**config.mk**
```make
export PLATFORM = ihp-sg13g2
export DESIGN_NAME = mips_mc_core
export DESIGN_NICKNAME = d
export VERILOG_FILES = /design/src/rtl/mips_mc_pkg.sv /design/src/rtl/mips_mc_regfile.sv /design/src/rtl/mips_mc_core.sv
export SDC_FILE = /design/constraint.sdc
export NUM_CORES = 2
export LEC_CHECK = 0
export BUFFER_PORTS_ARGS = -buffer_cell sg13g2_buf_2
export CAP_MARGIN = 15
export CORE_MARGIN = 20
export CORE_UTILIZATION = 55
export CTS_BUF_LIST = sg13g2_buf_8 sg13g2_buf_16
export CTS_CLUSTER_SIZE = 5
export DETAILED_ROUTE_END_ITERATION = 6
export MAX_ROUTING_LAYER = Metal4
export PLACE_DENSITY = 0.74
export REMOVE_ABC_BUFFERS = 1
export SYNTH_ARGS = -nofsm -noshare
export SYNTH_HDL_FRONTEND = slang
export SYNTH_SLANG_ARGS = --single-unit
```
**constraint.sdc**
```tcl
create_clock -name clk -period 8.86 [get_ports clk]
set_clock_uncertainty 0.1 [all_clocks]
set_input_delay 1.772 -clock clk [delete_from_list [all_inputs] [get_ports clk]]
set_output_delay 1.772 -clock clk [all_outputs]
set_load 0.02 [all_outputs]
```
**src/rtl/mips_mc_pkg.sv**
```systemverilog
// mips_mc_pkg: shared definitions for the multi-cycle MIPS-subset core.
//   - opcode / funct encodings of the supported instructions
//   - FSM state encoding (3 bits)
//   - ALU control codes, the ALU-control decode function and the legality check
package mips_mc_pkg;

  localparam logic [5:0] OP_RTYPE = 6'h00;
  localparam logic [5:0] OP_J     = 6'h02;
  localparam logic [5:0] OP_BEQ   = 6'h04;
  localparam logic [5:0] OP_ADDI  = 6'h08;
  localparam logic [5:0] OP_LW    = 6'h23;
  localparam logic [5:0] OP_SW    = 6'h2B;

  localparam logic [5:0] FN_ADD = 6'h20;
  localparam logic [5:0] FN_SUB = 6'h22;
  localparam logic [5:0] FN_AND = 6'h24;
  localparam logic [5:0] FN_OR  = 6'h25;
  localparam logic [5:0] FN_SLT = 6'h2A;

  typedef enum logic [2:0] {
    ST_FETCH  = 3'd0,
    ST_DECODE = 3'd1,
    ST_EXEC   = 3'd2,
    ST_MEM    = 3'd3,
    ST_WB     = 3'd4,
    ST_TRAP   = 3'd5
  } state_t;

  typedef enum logic [2:0] {
    ALU_ADD = 3'd0,
    ALU_SUB = 3'd1,
    ALU_AND = 3'd2,
    ALU_OR  = 3'd3,
    ALU_SLT = 3'd4
  } alu_ctl_t;

  // I-type instructions (addi/lw/sw) all use the adder; beq compares A/B directly.
  function automatic alu_ctl_t alu_decode(input logic [5:0] op, input logic [5:0] funct);
    alu_ctl_t ctl;
    ctl = ALU_ADD;
    if (op == OP_RTYPE) begin
      case (funct)
        FN_SUB:  ctl = ALU_SUB;
        FN_AND:  ctl = ALU_AND;
        FN_OR:   ctl = ALU_OR;
        FN_SLT:  ctl = ALU_SLT;
        default: ctl = ALU_ADD;
      endcase
    end
    return ctl;
  endfunction

  function automatic logic insn_legal(input logic [5:0] op, input logic [5:0] funct);
    logic ok;
    case (op)
      OP_RTYPE: ok = funct inside {FN_ADD, FN_SUB, FN_AND, FN_OR, FN_SLT};
      OP_ADDI, OP_LW, OP_SW, OP_BEQ, OP_J: ok = 1'b1;
      default: ok = 1'b0;
    endcase
    return ok;
  endfunction

endpackage

```
**src/rtl/mips_mc_regfile.sv**
```systemverilog
// mips_mc_regfile: 32 x 32-bit general purpose register file.
//   clk, reset       : clock, synchronous active-high reset (all GPRs <= REG_INIT)
//   ra_a/rdata_a     : asynchronous read port A
//   ra_b/rdata_b     : asynchronous read port B
//   we/wa/wd         : synchronous write port; writes to $0 are discarded
// $0 always reads as zero regardless of its stored value.
module mips_mc_regfile #(
  parameter logic [31:0] REG_INIT = 32'd0
) (
  input  logic        clk,
  input  logic        reset,
  input  logic [4:0]  ra_a,
  output logic [31:0] rdata_a,
  input  logic [4:0]  ra_b,
  output logic [31:0] rdata_b,
  input  logic        we,
  input  logic [4:0]  wa,
  input  logic [31:0] wd
);

  logic [31:0] regs [32];

  always_ff @(posedge clk) begin
    if (reset) begin
      for (int i = 0; i < 32; i++) regs[i] <= REG_INIT;
    end else if (we && (wa != 5'd0)) begin
      regs[wa] <= wd;
    end
  end

  assign rdata_a = (ra_a == 5'd0) ? 32'd0 : regs[ra_a];
  assign rdata_b = (ra_b == 5'd0) ? 32'd0 : regs[ra_b];

endmodule

```
**src/rtl/mips_mc_core.sv**
```systemverilog
// mips_mc_core: multi-cycle MIPS-subset core (add/sub/and/or/slt, addi, lw, sw, beq, j).
// One instruction is sequenced over FETCH -> DECODE -> EXEC -> {MEM, WB} with a shared ALU.
// Ports:
//   clk, reset                     : clock, synchronous active-high reset
//   i_req/i_addr/i_rdata/i_ready   : instruction fetch handshake (i_addr = PC)
//   d_req/d_we/d_addr/d_wdata/
//   d_rdata/d_ready                : data access handshake (d_we=1 store, 0 load)
//   pc                             : current PC
//   trap                           : sticky illegal-instruction flag
//   retired                        : one-cycle pulse on the last cycle of each instruction
//   cyc_cnt, ins_cnt               : performance counters
// Configuration macro MIPS_MC_PERF_EN: when defined, cyc_cnt counts cycles out of reset and
// ins_cnt counts retired instructions (both wrap); when undefined both outputs are tied to 0.
module mips_mc_core
  import mips_mc_pkg::*;
#(
  parameter int                 ADDR_W   = 8,
  parameter logic [ADDR_W-1:0]  RESET_PC = '0,
  parameter logic [31:0]        REG_INIT = 32'd0
) (
  input  logic              clk,
  input  logic              reset,
  output logic              i_req,
  output logic [ADDR_W-1:0] i_addr,
  input  logic [31:0]       i_rdata,
  input  logic              i_ready,
  output logic              d_req,
  output logic              d_we,
  output logic [ADDR_W-1:0] d_addr,
  output logic [31:0]       d_wdata,
  input  logic [31:0]       d_rdata,
  input  logic              d_ready,
  output logic [ADDR_W-1:0] pc,
  output logic              trap,
  output logic              retired,
  output logic [31:0]       cyc_cnt,
  output logic [31:0]       ins_cnt
);

  state_t            state, state_nx;
  logic [ADDR_W-1:0] pc_q;
  logic [31:0]       ir, a_q, b_q, alu_out, mdr;
  logic              trap_q;

  logic [5:0]  op, funct;
  logic [4:0]  rs, rt, rd;
  logic [31:0] se_imm;
  logic        legal, i_done, d_done;

  assign op     = ir[31:26];
  assign rs     = ir[25:21];
  assign rt     = ir[20:16];
  assign rd     = ir[15:11];
  assign funct  = ir[5:0];
  assign se_imm = {{16{ir[15]}}, ir[15:0]};
  assign legal  = insn_legal(op, funct);

  // Handshakes only complete while the matching request is up, so stray readies are ignored.
  assign i_done = i_req & i_ready;
  assign d_done = d_req & d_ready;

  // Register file
  logic [31:0] rs_val, rt_val, wb_data;
  logic [4:0]  wb_addr;
  logic        wb_en;

  assign wb_en   = (state == ST_WB);
  assign wb_addr = (op == OP_RTYPE) ? rd : rt;
  assign wb_data = (op == OP_LW) ? mdr : alu_out;

  mips_mc_regfile #(.REG_INIT(REG_INIT)) u_regfile (
    .clk     (clk),
    .reset   (reset),
    .ra_a    (rs),
    .rdata_a (rs_val),
    .ra_b    (rt),
    .rdata_b (rt_val),
    .we      (wb_en),
    .wa      (wb_addr),
    .wd      (wb_data)
  );

  // ALU: operands are declared signed so slt is a two's-complement compare.
  alu_ctl_t           alu_ctl;
  logic signed [31:0] alu_a, alu_b;
  logic [31:0]        alu_res;

  always_comb begin
    alu_ctl = alu_decode(op, funct);
    alu_a   = a_q;
    alu_b   = (op == OP_RTYPE) ? b_q : se_imm;
    case (alu_ctl)
      ALU_SUB: alu_res = alu_a - alu_b;
      ALU_AND: alu_res = alu_a & alu_b;
      ALU_OR:  alu_res = alu_a | alu_b;
      ALU_SLT: alu_res = {31'd0, (alu_a < alu_b)};
      default: alu_res = alu_a + alu_b;
    endcase
  end

  // PC targets. The jump keeps PC[31:28] only when the PC is that wide; narrower PCs
  // zero-extend here, so the upper nibble is simply truncated away.
  logic [31:0]       pc_ext, jmp_full, br_off;
  logic [ADDR_W-1:0] pc_plus4, br_target;

  assign pc_ext    = 32'(pc_q);
  assign jmp_full  = {pc_ext[31:28], ir[25:0], 2'b00};
  assign br_off    = se_imm << 2;
  assign pc_plus4  = pc_q + ADDR_W'(4);
  assign br_target = pc_q + br_off[ADDR_W-1:0];

  logic unused_bits;
  assign unused_bits = ^{ir[10:6], alu_out[31:ADDR_W], jmp_full[31:ADDR_W],
                         br_off[31:ADDR_W], pc_ext[27:0]};

  // Next-state logic
  always_comb begin
    state_nx = state;
    case (state)
      ST_FETCH:  if (i_done) state_nx = ST_DECODE;
      ST_DECODE: begin
        if (!legal)           state_nx = ST_TRAP;
        else if (op == OP_J)  state_nx = ST_FETCH;
        else                  state_nx = ST_EXEC;
      end
      ST_EXEC: begin
        if (op == OP_LW || op == OP_SW) state_nx = ST_MEM;
        else if (op == OP_BEQ)          state_nx = ST_FETCH;
        else                            state_nx = ST_WB;
      end
      ST_MEM:    if (d_done) state_nx = (op == OP_LW) ? ST_WB : ST_FETCH;
      ST_WB:     state_nx = ST_FETCH;
      ST_TRAP:   state_nx = ST_TRAP;
      default:   state_nx = ST_FETCH;
    endcase
  end

  // Requests depend only on registered state (no ready->req path); held low during reset.
  always_comb begin
    i_req   = 1'b0;
    d_req   = 1'b0;
    retired = 1'b0;
    if (!reset) begin
      i_req = (state == ST_FETCH);
      d_req = (state == ST_MEM);
      case (state)
        ST_DECODE: retired = legal && (op == OP_J);
        ST_EXEC:   retired = (op == OP_BEQ);
        ST_MEM:    retired = d_ready && (op == OP_SW);
        ST_WB:     retired = 1'b1;
        default:   retired = 1'b0;
      endcase
    end
  end

  assign i_addr  = pc_q;
  assign pc      = pc_q;
  assign d_we    = d_req && (op == OP_SW);
  assign d_addr  = alu_out[ADDR_W-1:0];
  assign d_wdata = b_q;
  assign trap    = trap_q;

  // Control state: FSM, PC, trap flag
  always_ff @(posedge clk) begin
    if (reset) begin
      state  <= ST_FETCH;
      pc_q   <= RESET_PC;
      trap_q <= 1'b0;
    end else begin
      state <= state_nx;
      if (state == ST_FETCH && i_done)
        pc_q <= pc_plus4;
      else if (state == ST_DECODE && legal && op == OP_J)
        pc_q <= jmp_full[ADDR_W-1:0];
      else if (state == ST_EXEC && op == OP_BEQ && a_q == b_q)
        pc_q <= br_target;
      if (state == ST_DECODE && !legal)
        trap_q <= 1'b1;
    end
  end

  // Datapath registers: IR, A/B, ALUOut, MDR
  always_ff @(posedge clk) begin
    if (reset) begin
      ir      <= 32'd0;
      a_q     <= 32'd0;
      b_q     <= 32'd0;
      alu_out <= 32'd0;
      mdr     <= 32'd0;
    end else begin
      case (state)
        ST_FETCH:  if (i_done) ir <= i_rdata;
        ST_DECODE: begin
          a_q <= rs_val;
          b_q <= rt_val;
        end
        ST_EXEC:   alu_out <= alu_res;
        ST_MEM:    if (d_done && op == OP_LW) mdr <= d_rdata;
        default:   ;
      endcase
    end
  end

`ifdef MIPS_MC_PERF_EN
  logic [31:0] cyc_q, ins_q;

  always_ff @(posedge clk) begin
    if (reset) begin
      cyc_q <= 32'd0;
      ins_q <= 32'd0;
    end else begin
      cyc_q <= cyc_q + 32'd1;
      if (retired) ins_q <= ins_q + 32'd1;
    end
  end

  assign cyc_cnt = cyc_q;
  assign ins_cnt = ins_q;
`else
  assign cyc_cnt = 32'd0;
  assign ins_cnt = 32'd0;
`endif

endmodule
```
==> impl_metrics.prom <==
# TYPE chip_impl_metric gauge
chip_impl_metric{name="max_clock_freq",unit="MHz"} 229.0
chip_impl_metric{name="cts_htree_levels",unit=""} 6
chip_impl_metric{name="critical_path.max_fanout",unit=""} 8
chip_impl_metric{name="synthesis.yosys.warnings",unit=""} 1
chip_impl_metric{name="metal4RoutedLength",unit="um"} 24550
chip_impl_metric{name="cts_hold_buf",unit=""} 0
chip_impl_info{name="synth_ff_type",value="sg13g2_dfrbpq_1"} 1
chip_impl_info{name="worst_setup_end_kind",value="flop"} 1
chip_impl_info{name="worst-setup-path-type",value="flop to flop"} 1
chip_impl_info{name="path_cells",value="or4_1 -> nor2_1 -> buf_1 -> buf_1 -> buf_1 -> mux2_1 -> a22oi_1 -> a221oi_1 -> or2_1 -> a221oi_1 -> nand3b_1 -> nand3_1 -> a221oi_1 -> o21ai_1 -> nand4_1 -> nand3_1 -> xor2_1 -> a221oi_1 -> a21oi_1"} 1
chip_impl_metric{name="tightestPinTransition",unit="ns"} 1.293
chip_impl_metric{name="preCtsSetupSlack",unit="ns"} 4.473
chip_impl_metric{name="vias_per_cell",unit=""} 7.305
chip_impl_metric{name="ios",unit=""} 193
chip_impl_metric{name="drcViolationCount",unit=""} 0
chip_impl_metric{name="grt_first_pass_wirelength",unit="um"} 480400
chip_impl_info{name="cpMaxStageDelayCell",value="sg13g2_nand3_1"} 1
chip_impl_metric{name="ir_drop",unit="mV"} 3.733
chip_impl_metric{name="die_width",unit="um"} 513.5
chip_impl_metric{name="clk_pin_slew",unit="ns"} 0.02
chip_impl_metric{name="dr_total_vias",unit=""} 60600
chip_impl_info{name="rsz0062_at_grt",value="false"} 1
chip_impl_metric{name="number_of_global_route_vias_before_repair",unit=""} 58020
chip_impl_metric{name="dr_wl_metal3",unit="um"} 150600
chip_impl_metric{name="drv.max_cap_violation_count",unit=""} 0
chip_impl_metric{name="die_height",unit="um"} 513.5
chip_impl_metric{name="largest_net_degree_at_the_start_of_global_routing",unit=""} 17
chip_impl_metric{name="synth_area_per_cell",unit="um2"} 18.63
chip_impl_info{name="clk_root_buf",value="sg13g2_buf_16"} 1
chip_impl_metric{name="final_layout_size_suffix_gt1_share",unit="%"} 5.666
chip_impl_metric{name="wl_metal2",unit="um"} 156100
chip_impl_metric{name="yosysSeqAreaShare",unit="%"} 46.57
chip_impl_metric{name="fin_crit",unit="ns"} 4.366
chip_impl_metric{name="postRouteWirelength",unit="um"} 331200
chip_impl_metric{name="synthDominantCellAreaShare",unit="%"} 46.57
chip_impl_info{name="yosysMostFrequentCell",value="sg13g2_o21ai_1"} 1
chip_impl_metric{name="multi_input_gate_area_in_the_final_layout",unit="mm2"} 0.05764
chip_impl_metric{name="post-layout-total-power",unit="mW"} 18.32
chip_impl_metric{name="overflow",unit=""} 0
chip_impl_info{name="synth_area_leaders",value="sg13g2_dfrbpq_1 (47%), sg13g2_mux4_1 (17%), sg13g2_o21ai_1 (8.7%)"} 1
chip_impl_metric{name="tapcell.inserted",unit=""} 0
chip_impl_metric{name="cellPowerDensity",unit="mW/mm2"} 123.6
chip_impl_metric{name="synth_cell_type_count",unit=""} 36
chip_impl_info{name="crit_path_frequent_cell",value="sg13g2_a221oi_1"} 1
chip_impl_metric{name="crit_buf_inv",unit=""} 3
chip_impl_metric{name="fp.dieArea",unit="mm2"} 0.2637
chip_impl_metric{name="rows",unit=""} 124
chip_impl_metric{name="cts_inserted_buffers",unit=""} 316
chip_impl_metric{name="post_synth_inst_count",unit=""} 6620
chip_impl_metric{name="drv_fanout",unit=""} 1
chip_impl_info{name="worstHoldPathType",value="flop to flop"} 1
chip_impl_metric{name="final_hold_viol_count",unit=""} 0
chip_impl_metric{name="syn2layout_area_growth",unit="%"} 20.23
chip_impl_info{name="synth_largest_area_cell",value="sg13g2_dfrbpq_1"} 1
chip_impl_metric{name="post-route-worst-setup-slack",unit="ns"} 4.494
chip_impl_metric{name="dp_hpwl",unit="um"} 247200
chip_impl_metric{name="start_util",unit="%"} 55.58
chip_impl_metric{name="buffer_ports.inserted",unit=""} 124
chip_impl_metric{name="postCtsSetupBuffers",unit=""} 0
chip_impl_metric{name="slew-limit-headroom",unit="%"} 48.45
chip_impl_metric{name="ff2ff_setup_slack",unit="ns"} 4.49
chip_impl_metric{name="final_setup_vio_count",unit=""} 0
chip_impl_metric{name="n_antenna_cell",unit=""} 0
chip_impl_metric{name="n_fill_cell",unit=""} 9801
chip_impl_metric{name="clk_path_buf_depth",unit=""} 4
chip_impl_metric{name="drtPass1Iterations",unit=""} 5
chip_impl_metric{name="route.detailed.wl_per_inst",unit="um"} 39.93
chip_impl_metric{name="cts_sinks",unit=""} 1172
chip_impl_info{name="tritoncts",value="built"} 1
chip_impl_metric{name="detailedRoute.firstIterationViolations",unit=""} 5311
chip_impl_info{name="status",value="finished with violations"} 1
chip_impl_metric{name="antenna_violations_before_repair",unit=""} 0
chip_impl_metric{name="insertion_delay",unit="ns"} 0.43
chip_impl_metric{name="gpl.final_weighted_congestion",unit=""} 0.6501
chip_impl_metric{name="post_cts_resized",unit=""} 0
chip_impl_metric{name="drtAntennaViolNets",unit=""} 0
chip_impl_metric{name="slowest_delay",unit="ns"} 0.31
chip_impl_info{name="failed_checks",value="max-fanout violations"} 1
chip_impl_metric{name="finalNetCount",unit=""} 8343
chip_impl_info{name="synth.top_cells.by_count",value="sg13g2_o21ai_1 (1189), sg13g2_dfrbpq_1 (1172), sg13g2_nand3_1 (1041)"} 1
chip_impl_metric{name="synthesis.area",unit="mm2"} 0.1233
chip_impl_metric{name="synth_register_bits",unit=""} 1172
chip_impl_info{name="crit_path_start_kind",value="flop"} 1
chip_impl_info{name="crit_family",value="simple AND/OR/NAND/NOR gates"} 1
chip_impl_metric{name="register_area",unit="mm2"} 0.05741
chip_impl_metric{name="max_transition_viols_final",unit=""} 0
chip_impl_metric{name="static-leakage-power",unit="nW"} 5657
chip_impl_metric{name="coreArea",unit="mm2"} 0.2218
chip_impl_metric{name="worst_ep_arrival",unit="ns"} 4.56
chip_impl_metric{name="track_usage",unit="%"} 21.58
chip_impl_metric{name="crit_required",unit="ns"} 9.05
chip_impl_metric{name="finalCritPeriodShare",unit="%"} 49.28
flip-flops by register name (all words and copies together) (netlist names), named ones only:
name,flops
a_q,32
alu_out,32
d_wdata,32
i_addr,6
ir,32
mdr,32
state,3
trap,1
u_regfile.regs,992
power by group:
| part | internal, mW | switching [mW] | total (mW) |
|---|---|---|---|
| sequential | 7.30 | 0.0950 | 7.40 |
| combinational | 1.57 | 1.65 | 3.23 |
| clock | 5.53 | 2.17 | 7.70 |
| total | 14.4 | 3.92 | 18.3 |
layout by cell type (no fill, tap or decap), drive strengths merged, types with 18 or more instances in the layout:
| cell type | synthesis | routed |
|---|---|---|
| nor2 | 203 | 203 |
| or2 | 52 | 52 |
| o21ai | 1189 | 1189 |
| and3 | 19 | 19 |
| a21oi | 222 | 222 |
| dfrbpq | 1172 | 1172 |
| mux2 | 146 | 146 |
| nand2b | 42 | 42 |
| tiehi | 1 | 1172 |
| nor2b | 55 | 55 |
| nor3 | 86 | 86 |
| nand3 | 1041 | 1041 |
| mux4 | 555 | 555 |
| nand4 | 18 | 18 |
| a22oi | 164 | 164 |
| nand2 | 222 | 222 |
| a21o | 66 | 66 |
| inv | 114 | 114 |
| xnor2 | 67 | 67 |
| a221oi | 55 | 55 |
| xor2 | 41 | 41 |
| nor4 | 20 | 20 |
| and2 | 29 | 29 |
| tielo | 1 | 68 |
| buf | 1008 | 1445 |
final cells by class:
cell class	count	share of cell area, %
clock buffers	338	10.33
inverters	114	0.4186
multi-input cells	4324	38.88
flip-flops and latches	1172	38.73
tie cells	1240	6.071
repair buffers	1107	5.571
routing by layer:
metal	global-route usage (%)	share of wire (%)	vias to the layer above
Metal3	25.60	45	3389
Metal2	37.41	47	29290
Metal5	-	0	-
Metal4	0.7658	7.4	0
Metal1	-	-	27920
logic make-up after synthesis:
kind of cell	count (synthesis)	share of synthesized area, %
flip-flops	1172	46.57
AND/OR/NAND/NOR	1819	13.00
multiplexers	701	19.30
buffers and inverters	1122	6.677
XOR/XNOR	108	1.271
other	2	0.01177
AO/OA/AOI/OAI	1696	13.17
worst paths after layout:
check | from | end | depth (start not counted)
max | ir[27]$_SDFFE_PP0P_ | alu_out[29]$_SDFFE_PP0P_ | 19
min | trap$_SDFFE_PP0P_ | trap$_SDFFE_PP0P_ | 2
max reg2reg | ir[27]$_SDFFE_PP0P_ | alu_out[29]$_SDFFE_PP0P_ | 19
min reg2reg | trap$_SDFFE_PP0P_ | trap$_SDFFE_PP0P_ | 2
through the flow:
step,instance area (um2),std cells,util (%),hold slack [ns],setup TNS [ns]
finish,148200,8295,66.83,0.1924,0
global route,148200,8295,66.83,0.2094,0
CTS,148200,8295,66.83,0.1876,0
detailed placement,132900,7957,59.92,0.1782,0
global placement,132900,7957,59.92,0.1813,0
floorplan,124700,6850,-,0.1644,-4917.61
worst min-delay path, delay by kind of cell, from the launching register on:
family,cells,cell delay [ns]
compound gates,1,0.05
flops,1,0.18
simple gates,1,0.03
Note: power is estimated with default switching activity, not from simulation.
